--- src/rtl/flash_arbiter_pkg.sv ---
// Shared types and constants for the flash_arbiter block:
// FSM state encoding, lamp-bar levels and parameter defaults.
package flash_arbiter_pkg;

  localparam int N_REQ_DEF   = 4;
  localparam int MAX_RUN_DEF = 1_000_000;

  localparam logic [15:0] LAMPS_FULL = 16'hFFFF;
  localparam logic [15:0] LAMPS_OFF  = 16'h0000;

  typedef enum logic [1:0] {
    IDLE    = 2'd0,
    START   = 2'd1,
    RUN     = 2'd2,
    RELEASE = 2'd3
  } state_t;

endpackage

--- src/rtl/flash_arbiter_rr_pick4.sv ---
// Combinational 4-way round-robin pick: first asserted request at or after ptr_i,
// wrapping modulo 4.
module rr_pick4 (
  input  logic [3:0] req_i,
  input  logic [1:0] ptr_i,
  output logic [1:0] winner_o,
  output logic       any_o
);

  logic [1:0] idx;

  always_comb begin
    winner_o = ptr_i;
    any_o    = 1'b0;
    idx      = ptr_i;
    for (int i = 0; i < 4; i++) begin
      idx = ptr_i + 2'(i);
      if (!any_o && req_i[idx]) begin
        winner_o = idx;
        any_o    = 1'b1;
      end
    end
  end

endmodule

--- src/rtl/flash_arbiter.sv ---
// Round-robin owner of a shared bound-flasher lamp bar: grants one requester a run,
// forwards its flick, and releases on lamp-bar completion or watchdog expiry.
module flash_arbiter
  import flash_arbiter_pkg::*;
#(
  parameter int N_REQ   = N_REQ_DEF,
  parameter int MAX_RUN = MAX_RUN_DEF
) (
  input  logic             clk,
  input  logic             rst,
  input  logic [N_REQ-1:0] req,
  input  logic [N_REQ-1:0] flick_in,
  input  logic [15:0]      lamps,
  output logic             flick_out,
  output logic [N_REQ-1:0] gnt,
  output logic [1:0]       owner,
  output logic             busy,
  output logic             done,
  output logic             timeout
);

  localparam logic [31:0] MAX_RUN_C = 32'(MAX_RUN);

  state_t           state_q, state_d;
  logic [1:0]       ptr_q, ptr_d;
  logic [N_REQ-1:0] gnt_q, gnt_d;
  logic [1:0]       owner_q, owner_d;
  logic             busy_q, busy_d;
  logic             flick_q, flick_d;
  logic             done_q, done_d;
  logic             timeout_q, timeout_d;
  logic [31:0]      cnt_q, cnt_d;
  logic [15:0]      lamps_q;

  logic [1:0] winner;
  logic       any_req;
  logic       complete;

  rr_pick4 u_pick (
    .req_i    (req),
    .ptr_i    (ptr_q),
    .winner_o (winner),
    .any_o    (any_req)
  );

  assign complete = (lamps_q == LAMPS_FULL) && (lamps == LAMPS_OFF);

  always_comb begin
    state_d   = state_q;
    ptr_d     = ptr_q;
    gnt_d     = gnt_q;
    owner_d   = owner_q;
    busy_d    = busy_q;
    flick_d   = flick_q;
    done_d    = 1'b0;
    timeout_d = 1'b0;
    cnt_d     = cnt_q;
    case (state_q)
      IDLE: begin
        cnt_d = '0;
        if (any_req) begin
          state_d        = START;
          gnt_d          = '0;
          gnt_d[winner]  = 1'b1;
          owner_d        = winner;
          busy_d         = 1'b1;
          flick_d        = 1'b1;
        end
      end
      START: begin
        state_d = RUN;
        cnt_d   = '0;
        flick_d = flick_in[owner_q];
      end
      RUN: begin
        cnt_d   = cnt_q + 32'd1;
        flick_d = flick_in[owner_q];
        // Completion is checked first so it wins a tie with the watchdog.
        if (complete) begin
          state_d = RELEASE;
          done_d  = 1'b1;
          gnt_d   = '0;
          busy_d  = 1'b0;
          flick_d = 1'b0;
        end else if (cnt_q + 32'd1 == MAX_RUN_C) begin
          state_d   = RELEASE;
          timeout_d = 1'b1;
          gnt_d     = '0;
          busy_d    = 1'b0;
          flick_d   = 1'b0;
        end
      end
      RELEASE: begin
        state_d = IDLE;
        ptr_d   = owner_q + 2'd1;
        cnt_d   = '0;
      end
      default: state_d = IDLE;
    endcase
  end

  always_ff @(posedge clk or posedge rst) begin
    if (rst) begin
      state_q   <= IDLE;
      ptr_q     <= '0;
      gnt_q     <= '0;
      owner_q   <= '0;
      busy_q    <= 1'b0;
      flick_q   <= 1'b0;
      done_q    <= 1'b0;
      timeout_q <= 1'b0;
      cnt_q     <= '0;
      lamps_q   <= '0;
    end else begin
      state_q   <= state_d;
      ptr_q     <= ptr_d;
      gnt_q     <= gnt_d;
      owner_q   <= owner_d;
      busy_q    <= busy_d;
      flick_q   <= flick_d;
      done_q    <= done_d;
      timeout_q <= timeout_d;
      cnt_q     <= cnt_d;
      lamps_q   <= lamps;
    end
  end

  assign gnt       = gnt_q;
  assign owner     = owner_q;
  assign busy      = busy_q;
  assign flick_out = flick_q;
  assign done      = done_q;
  assign timeout   = timeout_q;

endmodule

--- config.mk ---
export PLATFORM = ihp-sg13g2
export DESIGN_NAME = flash_arbiter
export DESIGN_NICKNAME = d
export VERILOG_FILES = /design/src/rtl/flash_arbiter_pkg.sv /design/src/rtl/flash_arbiter_rr_pick4.sv /design/src/rtl/flash_arbiter.sv
export SDC_FILE = /design/constraint.sdc
export NUM_CORES = 1
export LEC_CHECK = 0
export BUFFER_PORTS_ARGS = -buffer_cell sg13g2_buf_2
export CORE_MARGIN = 22
export CORE_UTILIZATION = 56
export DETAILED_ROUTE_END_ITERATION = 12
export GPL_TIMING_DRIVEN = 0
export PLACE_DENSITY = 0.8
export SYNTH_ARGS = -nofsm -noshare
export SYNTH_HDL_FRONTEND = slang
export SYNTH_SLANG_ARGS = --single-unit
--- constraint.sdc ---
create_clock -name clk -period 1.9 [get_ports clk]
set_input_delay 0.095 -clock clk [delete_from_list [all_inputs] [get_ports clk]]
set_output_delay 0.095 -clock clk [all_outputs]
set_load 0.005 [all_outputs]
* After elaboration in Yosys (flattened, before gate mapping) *
Cells that the tools add are included.

cells by class
  muxes and demuxes = 40
  order comparisons = 7
  reductions and logical operators = 17
  add/sub/neg operators = 5
  equality and inequality tests = 7

operators with widths
  cell                                                                      number
  32-bit case mux with 2 select lines                                       1
  32-bit by 1-bit adder with 32-bit output (second input constant)          1
  32-bit by 20-bit equality test with 1-bit output (second input constant)  1
  1-bit two-way mux                                                         20
  2-bit by 3-bit < comparator with 1-bit output (second input constant)     6
  16-bit equality test (second input constant)                              1
  16-bit logical NOT                                                        1
  2-bit two-way mux                                                         6
  4-bit two-way mux                                                         3
  1-bit binary-select mux with 2-bit select                                 5
  2-bit case mux with 4 select lines                                        1
  4-bit case mux with 2 select lines                                        1
  2-bit AND reduction                                                       3
  1-bit logical AND                                                         5
  2-bit by 1-bit adder with 2-bit output (second input constant)            2
  2-bit adder (second input constant)                                       2
  2-bit equality test (second input constant)                               2
  1-bit logical NOT                                                         3
  3-bit != test (second input constant)                                     1
  1-bit case mux with 3 select lines                                        1
  3-bit AND reduction                                                       1
  3-bit nonzero test                                                        1
  3-bit OR reduction                                                        1
  1-bit demux with 2-bit select                                             1
  other kinds (6)                                                           6

storage, ports and cells
  output and inout bits = 10
  bits in registers = 62

* Longest topological paths before layout *
Gate-level depths: netlist of the first run.

  depth after elaboration = 18
  gate-level depth with buffers = 7

* Modules after synthesis *
Synthesis of the first run repeated with hierarchy kept, for this count alone.

unflattened totals
  cells, all modules = 314
  area, all modules = 5544.7 sq um

modules (own cells, without submodules)
  module         seq. area each (sq um)  area an instance (sq um)  cells each  instances
  flash_arbiter  3037.3                  5368.7                    295         1
  rr_pick4       0.0                     175.9                     19          1

* Worst setup path after synthesis of the first run *
OpenSTA, ideal clock, no wires.

  kind = register to register
  from = register cnt_q[0]
  to = register gnt_q[2], in the netlist gnt[2]
  cell stages (with the launch flop) = 7
  path slack = 0.539 ns
  clock period less this slack = 1.361 ns
  setup time = 0.119 ns
  data arrival time = 1.242 ns
  data required time = 1.781 ns
  path through = dfrbpq_1 > nand4_1 > nor3_2 > nand3_1 > a221oi_1 > o21ai_1 > a21o_1

on the way
  word-level cells in the longest chain between the ends = 4

RTL lines
  item                                              line                  source
  start: declaration                                flash_arbiter.sv:32   logic [31:0] cnt_q, cnt_d;
  start signal: assignment                          flash_arbiter.sv:123  cnt_q <= cnt_d;
  32-bit by 1-bit adder with 32-bit output          flash_arbiter.sv:85   end else if (cnt_q + 32'd1 == MAX_RUN_C) begin
  32-bit by 20-bit equality test with 1-bit output  flash_arbiter.sv:85
  3-bit != test (no source line)                    --
  3-bit AND reduction (no source line)              --
  end signal: assignment                            flash_arbiter.sv:117  gnt_q <= gnt_d;
  end: declaration                                  flash_arbiter.sv:26   logic [N_REQ-1:0] gnt_q, gnt_d;

No other way between the ends.
A chain may end at the register's enable or synchronous reset.

* Worst setup path after layout of the first run *
Ends and elaborated chain as after synthesis.

==> flow_metrics.tcl, run 1 <==
set metrics [dict create \
    fanout_violations 1 \
    seq_area_frac_synth_pct 59.2 \
    syn_nets 296 \
    nNetsFinal 383 \
    first_iter_violations 129 \
    gp_congestion 0.516 \
    setup_viol 0 \
    numCtsBuffers 17 \
    fin_cells 357 \
    worst_path_max_delay_cell "nand4_1" \
    synth-seq-cells 62 \
    timing.final.crit_period_ps 1680 \
    wl_per_cell_um 24.0 \
    core_area_um2 9030 \
    clock_path_buffers 2 \
    rows 25 \
    grt_max_degree 17 \
    dr.pass1.iters 4 \
    place.port_buffers 35 \
    synthFlopType "dfrbpq_1" \
    crit_arrival_ps 1890 \
    synth_top_area_share_pct 59.2 \
    grt_pass1_vias 2162 \
    ios 36 \
    yosysTopAreaCell "dfrbpq_1" \
    route.metal3.wl_um 3280 \
    synthDistinctLibCells 30 \
    clock_latency_ps 330 \
    synthCells 270 \
    hold_depth 5 \
    drive_above_1_share_pct 16.5 \
    overflow 0 \
    dieArea_um2 19500 \
    path_max_fanout 6 \
    antenna_cells 0 \
    endpoint_kind "flop" \
    fin_worst_skew_ps 2.95 \
    die_w_um 140 \
    critical_path_class "reg -> reg" \
    slew_headroom_pct 87.3 \
    fin_ws_ps 223 \
    metal4_length_um 183 \
    ys_top_cells_by_area "dfrbpq_1 59%, nor2_1 5.7%, xor2_1 5.1%" \
    h-tree-depth 4 \
    start_util_pct 56.9 \
    avgSynthCellArea_um2 19.0 \
    hp-class "in -> reg" \
    run_status "finished, violations left" \
    cts.sinks 62 \
    cts_setup_buffers 0 \
    wl_metal2_um 5110 \
    antenna_found_initial 0 \
    drc 0 \
    area_growth_pct 21.5 \
    cp.required_ps 2120 \
    vias 2116 \
    grt_use_total_pct 6.47 \
    grt_pass1_wl_um 13700 \
    yosys_warnings 1 \
    post-dp-hpwl_um 6090 \
    slew_viol_final 0 \
    dp_slack_ps 227 \
    cts_tree "built" \
    synthesis.area_um2 5130 \
    finalPower_mw 3.52 \
    die_h_um 140 \
    violations "max-fanout violations" \
    drt_wl_total_um 8580 \
    dpl.cell_count 322 \
    worstSetupStartpointType "flop" \
    cp_cell_sequence "nand4_1 > nor3_2 > nand3_1 > a221oi_1 > o21ai_1 > a21o_1" \
    cap_violations 0 \
    p_leak_nw 215 \
    r2r_cells 6 \
    p_per_area_nw_per_um2 564 \
    slowest_delay_ps 300 \
    viasPerCell 5.93 \
    hold_viol_final 0 \
    fin_crit_sh_pct 88.3 \
    rsz0062_at_grt "false" \
    totalNegativeSetupSlack_ps 0 \
    clk_pin_slew_ps 30 \
    cts-root-buf "buf_4" \
    fmax_mhz 596 \
    ant_nets 0 \
    tightest_slew_ps 319 \
    finish.utilization_pct 69.1 \
    taps 0 \
    irDropWorstVdd_mv 3.87 \
]
==> path summary, 6_finish.rpt <==
kind                       slack, ps                 start                     to
max                              220    cnt_q[0]$_DFF_PP0_     gnt[2]$_DFFE_PP0P_
max reg2reg                      220    cnt_q[0]$_DFF_PP0_     gnt[2]$_DFFE_PP0P_
min in group asynchronous        260                   rst  lamps_q[14]$_DFF_PP0_
min reg2reg                      310  ptr_q[0]$_DFFE_PP0P_   ptr_q[0]$_DFFE_PP0P_
min                              120                req[1]   owner[0]$_DFFE_PP0P_
max in group asynchronous       1300                   rst         done$_DFF_PP0_
==> cells in the mapped netlist, types with 5 or more instances <==
cell type  number
inv_1           8
and2_1          7
or2_1           5
xor2_1         18
nor3_1          6
nand2b_1        5
nand2_1        24
buf_1           7
o21ai_1        10
nand4_1        15
a21o_1          6
nor2b_1         6
nor2_1         40
nand3_1         6
dfrbpq_1       62
xnor2_1        14
nor4_1         10
==> kinds of logic (layout without fill, tap and decap cells) <==
family | after synthesis | after routing | synth area share, %
AND/OR/NAND/NOR | 138 | 138 | 24.6
flip-flops | 62 | 62 | 59.2
XOR/XNOR | 32 | 32 | 9.05
AO/OA/AOI/OAI | 22 | 22 | 4.56
buffers and inverters | 15 | 102 | 1.84
multiplexers | 1 | 1 | 0.742
==> layout by cell type (no fill, tap or decap), types with 7 or more instances in the layout <==
cell type      instances
inv_1                 10
nand4_1               15
buf_2                 35
nand2_1               24
and2_1                 7
dfrbpq_1              62
buf_8                 16
xor2_1                18
dlygate4sd3_1         16
buf_1                 24
nor2_1                40
o21ai_1               10
nor4_1                10
xnor2_1               14
==> routing by layer <==
layer / part of all wire [%] / track usage (%) / up-vias
Metal5: 0 / 0 / -
Metal1: - / - / 1155
Metal3: 38 / 8.63 / 29
Metal4: 2.1 / 0 / 0
Metal2: 60 / 18.5 / 932
==> what timing repair did <==
| action | 4_1_cts | 5_1_grt |
|---|---|---|
| hold buffers | 16 | 0 |
| hold endpoints to repair | 16 | 0 |
| resized for setup | 0 | 0 |
==> state kept, by name, indices dropped and copies added, names as in the netlist <==
name and flops:
state_q 2, timeout 1, done 1, ptr_q 2
busy 1, owner 2, flick_out 1, lamps_q 16
cnt_q 32, gnt 4
==> stage by stage <==
step | hold slack [ps] | instance area, um2
finish | 121 | 6240
CTS | 114 | 6240
global placement | 192 | 5450
global route | 113 | 6240
floorplan | 127 | 5130
detailed placement | 193 | 5570
==> final cells by class <==
class	instances	area (um2)
clock buffers	17	392
clock inverters	2	10.9
repair buffers	68	702
flip-flops and latches	62	3040
multi-input cells	193	2000
plain buffers	7	50.8
fillers	408	2790
inverters	8	43.5
==> critical path: cells and delay by family (launching register included) <==
family,cells,cell delay [ps]
DFF,1,230
AOI/OAI and AO/OA,3,650
and+or+nand+nor,3,680
==> where the power goes <==
group	switching (mW)	total, mW	internal, mW
Sequential	0.0665	2.01	1.95
Combinational	0.269	0.519	0.250
Clock	0.352	0.988	0.636
Total	0.688	3.52	2.83
No activity file was read; power rests on OpenSTA's default activity.
==> inputs of run 2 (changes only) <==
- CORE_MARGIN: 22 -> not set
- CORE_UTILIZATION: 56 -> 45
- PLACE_DENSITY: 0.8 -> 0.66
==> run 2 against run 1 <==
Against the previous run: the flow still finishes with violations (max-fanout violations); global-route usage is 0.61 points lower; critical path type unchanged; core utilization is 11 points lower; flip-flop and latch count stayed put; non-clock buffer count stayed put; sequential share of layout area stayed put; clock skew is 0.60 ps lower; fmax is 0.54% higher; sequential power hardly changed; first-iteration DRC count is 24% higher; power is 0.30% lower.
==> flow_metrics.tcl, run 2 (synthesized netlist as in run 1, its figures left out) <==
set metrics [dict create \
    die_h_um 142 \
    hold_viol_final 0 \
    largest_reg_flops 32 \
    rows 27 \
    grt_pass1_wl_um 13000 \
    die_w_um 142 \
    slew_headroom_pct 87.8 \
    place_area_um2 5570 \
    slowest_delay_ps 300 \
    cts.sinks 62 \
    drt_wl_total_um 7860 \
    dpl.cell_count 322 \
    wl_per_cell_um 22.0 \
    vias 2108 \
    start_util_pct 47.4 \
    overflow 0 \
    grt_max_degree 17 \
    dieArea_um2 20100 \
    gp_congestion 0.498 \
    post-dp-hpwl_um 5810 \
    dr.pass1.iters 4 \
    finish.utilization_pct 57.6 \
    slew_viol_final 0 \
    hold_ws_ps 132 \
    antenna_cells 0 \
    layout_common_cells "62 x dfrbpq_1, 40 x nor2_1, 35 x buf_2, 24 x buf_1, 24 x nand2_1" \
    core_area_um2 10800 \
    place.port_buffers 35 \
    fmax_mhz 600 \
    cp-startpoint "cnt_q[0]$_DFF_PP0_" \
    worstSetupStartpointType "flop" \
    r2r_end "gnt[2]$_DFFE_PP0P_" \
    endpoint_kind "flop" \
    nNetsFinal 383 \
    r2r_cells 6 \
    rsz0062_at_grt "false" \
    grt_pass1_vias 2190 \
    regMostFlops "cnt_q" \
    cts_tree "built" \
    cp.required_ps 2110 \
    viasPerCell 5.90 \
    ios 36 \
    cts-root-buf "buf_4" \
    mostFrequentLayoutCell "dfrbpq_1" \
    fanout_violations 1 \
    drive_above_1_share_pct 16.5 \
    tightest_slew_ps 306 \
    drc 0 \
    run_status "finished, violations left" \
    p_leak_nw 325 \
    first_iter_violations 160 \
    worst_path_max_delay_cell "nand4_1" \
    hold_depth 5 \
    cap_violations 0 \
    hold_end "owner[0]$_DFFE_PP0P_" \
    irDropWorstVdd_mv 5.02 \
    wl_metal2_um 4520 \
    totalNegativeSetupSlack_ps 0 \
    fin_ws_ps 232 \
    antenna_found_initial 0 \
    clk_pin_slew_ps 30 \
    fin_worst_skew_ps 2.35 \
    maxUsedRoutingLayer "Metal4" \
    timing.final.crit_period_ps 1670 \
    finalPower_mw 3.51 \
    stdcell_area_um2 6240 \
    area_growth_pct 21.5 \
    h-tree-depth 4 \
    violations "max-fanout violations" \
    worstHoldStart "req[1]" \
    fin_crit_sh_pct 87.8 \
    reg2reg_from "cnt_q[0]$_DFF_PP0_" \
    grt_use_total_pct 5.86 \
    critical_path_class "reg -> reg" \
    p_per_area_nw_per_um2 563 \
    setup_viol 0 \
    route.metal3.wl_um 3270 \
    fin_cells 357 \
    critPathTopFamily "simple AND/OR/NAND/NOR gates" \
    metal4_length_um 65 \
    numCtsBuffers 17 \
    dp_slack_ps 214 \
    taps 0 \
    ant_nets 0 \
    crit_arrival_ps 1880 \
    path_max_fanout 6 \
    regArea_um2 3040 \
    cp_cell_sequence "nand4_1 > nor3_2 > nand3_1 > a221oi_1 > o21ai_1 > a21o_1" \
    multi_input_area_um2 2000 \
    fill_cells 564 \
    hp-class "in -> reg" \
    clock_latency_ps 330 \
    clock_path_buffers 2 \
    rrSetupSlack_ps 230 \
    critPathBufInv 0 \
]
==> run 2: cell counts in the layout (fill, tap and decap cells not counted) <==
No cell type changed its count.
==> run 2: area by class of cell <==
class	instances	area share, %
flip-flops and latches	62	48.7
clock inverters	2	0.175
repair buffers	68	11.3
clock buffers	17	6.28
multi-input cells	193	32.1
inverters	8	0.698
plain buffers	7	0.814
==> run 2: routing by layer <==
metal,global-route usage (%),up-vias
Metal5,0,-
Metal2,15.8,940
Metal4,0,0
Metal1,-,1153
Metal3,8.48,15
==> run 2: power by group <==
group / switching [mW] / internal, mW / total [mW]
Combinational: 0.265 / 0.249 / 0.514
Clock: 0.344 / 0.636 / 0.980
Sequential: 0.0689 / 1.95 / 2.01
==> run 2: worst max path at each step <==
stage,slack (ps),depth (start not counted),to
after floorplan,510,1,busy$_DFFE_PP0P_
after global placement,60,2,cnt_q[28]$_DFF_PP0_
after detailed placement,210,6,gnt[2]$_DFFE_PP0P_
after CTS,200,6,gnt[2]$_DFFE_PP0P_
after global routing,8,6,gnt[2]$_DFFE_PP0P_
final,230,6,gnt[2]$_DFFE_PP0P_
==> run 2: tightest hold or removal path, cell delays in order <==
cell      delay [ps]
buf_2             60
inv_1             40
a221oi_1         100
nand2_1           70
o21ai_1           50
==> run 2: timing repair <==
item / CTS / global route
hold endpoints to repair: 16 / 0
hold buffers: 16 / 0
setup buffers: 0 / 0
gates resized for setup: 0 / 0
==> inputs of run 3 (changes only) <==
- ABC_AREA: not set -> 1
- SLEW_MARGIN: not set -> 25
==> run 3 against run 2 <==
Against the previous run: the flow finishes with violations (max-fanout violations, negative setup slack); largest cell class unchanged; combinational power is 75% higher; clock skew is 1.8 ps higher; first-iteration DRC count is 21% higher; global-route usage is 2.3 points higher; final area is 17% higher; die area is 3.4% higher; sequential share of layout area is 7.0 points lower.
==> flow_metrics.tcl, run 3 <==
set metrics [dict create \
    overflow 0 \
    endpoint_kind "flop" \
    hold_depth 5 \
    intPower_mw 2.96 \
    top_usage_layer "Metal2" \
    yosysTopAreaCell "dfrbpq_1" \
    clk_pin_slew_ps 30 \
    slew_viol_final 0 \
    hp-class "in -> reg" \
    r2r_end "cnt_q[7]$_DFF_PP0_" \
    wl_per_cell_um 22.2 \
    dieArea_um2 20800 \
    hold_end "flick_out$_DFFE_PP0P_" \
    drt_wl_total_um 11300 \
    antenna_found_initial 0 \
    fill_cells 549 \
    grt_use_total_pct 8.20 \
    dpl.cell_count 384 \
    regArea_um2 3040 \
    ios 36 \
    rrSetupSlack_ps -950 \
    drive_above_1_share_pct 21.8 \
    grt_pass1_wl_um 19500 \
    fmax_mhz 350 \
    multi_input_area_um2 2150 \
    p_leak_nw 314 \
    worstHoldStart "flick_in[0]" \
    fanout_violations 1 \
    layout_common_cells "103 x buf_1, 59 x dfrbpq_1, 44 x inv_1, 40 x buf_2, 38 x nor2_1" \
    fin_ws_ps -955 \
    fin_cells 510 \
    syn_nets 360 \
    grt_max_degree 17 \
    worst_path_max_delay_cell "dfrbpq_2" \
    nNetsFinal 536 \
    fin_crit_sh_pct 150 \
    mostFrequentLayoutCell "buf_1" \
    cts-root-buf "buf_4" \
    critical_path_class "reg -> reg" \
    cts_tree "built" \
    crit_top_cell "buf_1" \
    crit_arrival_ps 3060 \
    area_growth_pct 36.0 \
    cap_violations 0 \
    violations "max-fanout violations, negative setup slack" \
    power_frac_comb_pct 22.9 \
    p_per_area_nw_per_um2 541 \
    clock_latency_ps 330 \
    post-dp-hpwl_um 6440 \
    die_h_um 144 \
    run_status "finished, violations left" \
    numCtsBuffers 17 \
    p_clk_share_pct 25.5 \
    dr.pass1.iters 4 \
    synthFlopType "dfrbpq_1" \
    irDropWorstVdd_mv 13.2 \
    antenna_cells 0 \
    rsz0062_at_grt "true" \
    place.port_buffers 35 \
    avgSynthCellArea_um2 16.1 \
    path_max_fanout 2 \
    slowest_delay_ps 200 \
    grt_pass1_vias 3099 \
    fin_worst_skew_ps 4.15 \
    synth-seq-cells 62 \
    first_iter_violations 193 \
    swShare_pct 25.0 \
    synthDistinctLibCells 25 \
    gp_congestion 0.530 \
    finalPower_mw 3.95 \
    vias 2873 \
    synth.most_common_cell "dfrbpq_1" \
    r2r_cells 35 \
    seq_area_frac_synth_pct 56.6 \
    rows 28 \
    metal2_usage_pct 22.2 \
    drc 0 \
    synth_common_cells "62 x dfrbpq_1, 47 x nor2_1, 46 x inv_1" \
    synthesis.area_um2 5370 \
    cts.sinks 62 \
    timing.final.crit_period_ps 2850 \
    die_w_um 144 \
    core_area_um2 11500 \
    viasPerCell 5.63 \
    start_util_pct 46.7 \
    power.share.sequential_pct 51.7 \
    slew_headroom_pct 85.5 \
    h-tree-depth 4 \
    regMostFlops "cnt_q" \
    ant_nets 0 \
    synthCells 334 \
    setup_viol 21 \
    p_switching_mw 0.987 \
    hold_viol_final 0 \
    reg2reg_from "cnt_q[1]$_DFF_PP0_" \
    gr-usage-metal3_pct 10.9 \
    grt_use_metal4_pct 1.29 \
    place_area_um2 5800 \
    yosys_warnings 1 \
    clock_path_buffers 2 \
    tightest_slew_ps 365 \
    worstSetupStartpointType "flop" \
    taps 0 \
    largest_reg_flops 32 \
    ys_top_cells_by_area "dfrbpq_1 57%, nor2_1 6.4%, nand2_1 6.0%" \
    synth_top_area_share_pct 56.6 \
    cp.required_ps 2100 \
    stdcell_area_um2 7300 \
]
run 3: routing by layer:
metal   up-vias  wire length [um]
Metal3      126              4190
Metal2     1255              6300
Metal5        -                 0
Metal1     1492                 -
Metal4        0               830
run 3: power by group through the flow:
| stage | sequential [mW] | combinational, mW | clock, mW |
|---|---|---|---|
| floorplan | 2.04 | 0.540 | 0 |
| global placement | 2.05 | 0.731 | 0 |
| detailed placement | 2.05 | 0.780 | 0 |
| CTS | 2.03 | 0.879 | 1.01 |
| global route | 2.05 | 1.04 | 1.07 |
| finish | 2.04 | 0.902 | 1.00 |
run 3: critical path, delay by kind of cell, from the launching register on:
kind	cells	cell delay [ps]
AOI/OAI and AO/OA	1	60
buffers and inverters	31	2140
DFF	1	200
and+or+nand+nor	3	330
run 3: kinds of logic (layout without fill, tap and decap cells):
| group | count (synthesis) | in the layout | share of synthesized area, % |
|---|---|---|---|
| and+or+nand+nor | 174 | 174 | 28.3 |
| DFF | 62 | 62 | 56.6 |
| buffers and inverters | 54 | 230 | 5.82 |
| AOI/OAI and AO/OA | 27 | 27 | 4.63 |
| xor gates and xnor gates | 17 | 17 | 4.60 |
run 3: layout make-up:
| type | count | area share [%] |
|---|---|---|
| inverter | 50 | 3.98 |
| sequential | 62 | 41.7 |
| clock inverter | 2 | 0.149 |
| multi-input combinational | 218 | 29.5 |
| buffer | 4 | 0.398 |
| clock buffer | 17 | 5.37 |
| timing repair buffer | 157 | 18.9 |
run 3: stage by stage:
stage	worst slack, ps	setup TNS (ps)	utilization [%]	hold WS (ps)
final	-955	-11910	63.6	84.4
after detailed placement	-1310	-17330	50.5	192
after global placement	-1220	-15660	49.5	192
after floorplan	-737	-7620	-	127
after CTS	-821	-14350	65.0	77.3
after global routing	-1140	-18290	63.6	106
run 3: how the worst max path moves through the flow:
| stage | start | endpoint | slack, ps | cells after the start |
|---|---|---|---|---|
| floorplan | cnt_q[2]$_DFF_PP0_ | busy$_DFFE_PP0P_ | -740 | 20 |
| global placement | cnt_q[0]$_DFF_PP0_ | busy$_DFFE_PP0P_ | -1220 | 20 |
| detailed placement | cnt_q[0]$_DFF_PP0_ | gnt[2]$_DFFE_PP0P_ | -1310 | 20 |
| CTS | cnt_q[0]$_DFF_PP0_ | gnt[0]$_DFFE_PP0P_ | -820 | 23 |
| global route | cnt_q[1]$_DFF_PP0_ | gnt[3]$_DFFE_PP0P_ | -1140 | 24 |
| finish | cnt_q[1]$_DFF_PP0_ | cnt_q[7]$_DFF_PP0_ | -950 | 35 |
run 3: repair_timing:
action                                  4_1_cts  5_1_grt
endpoints found under the hold margin        16        0
resized for setup                            14       27
hold buffers                                 16        0
setup buffers                               133       39
pin swaps                                    20       29
endpoints found under the setup margin       22       33
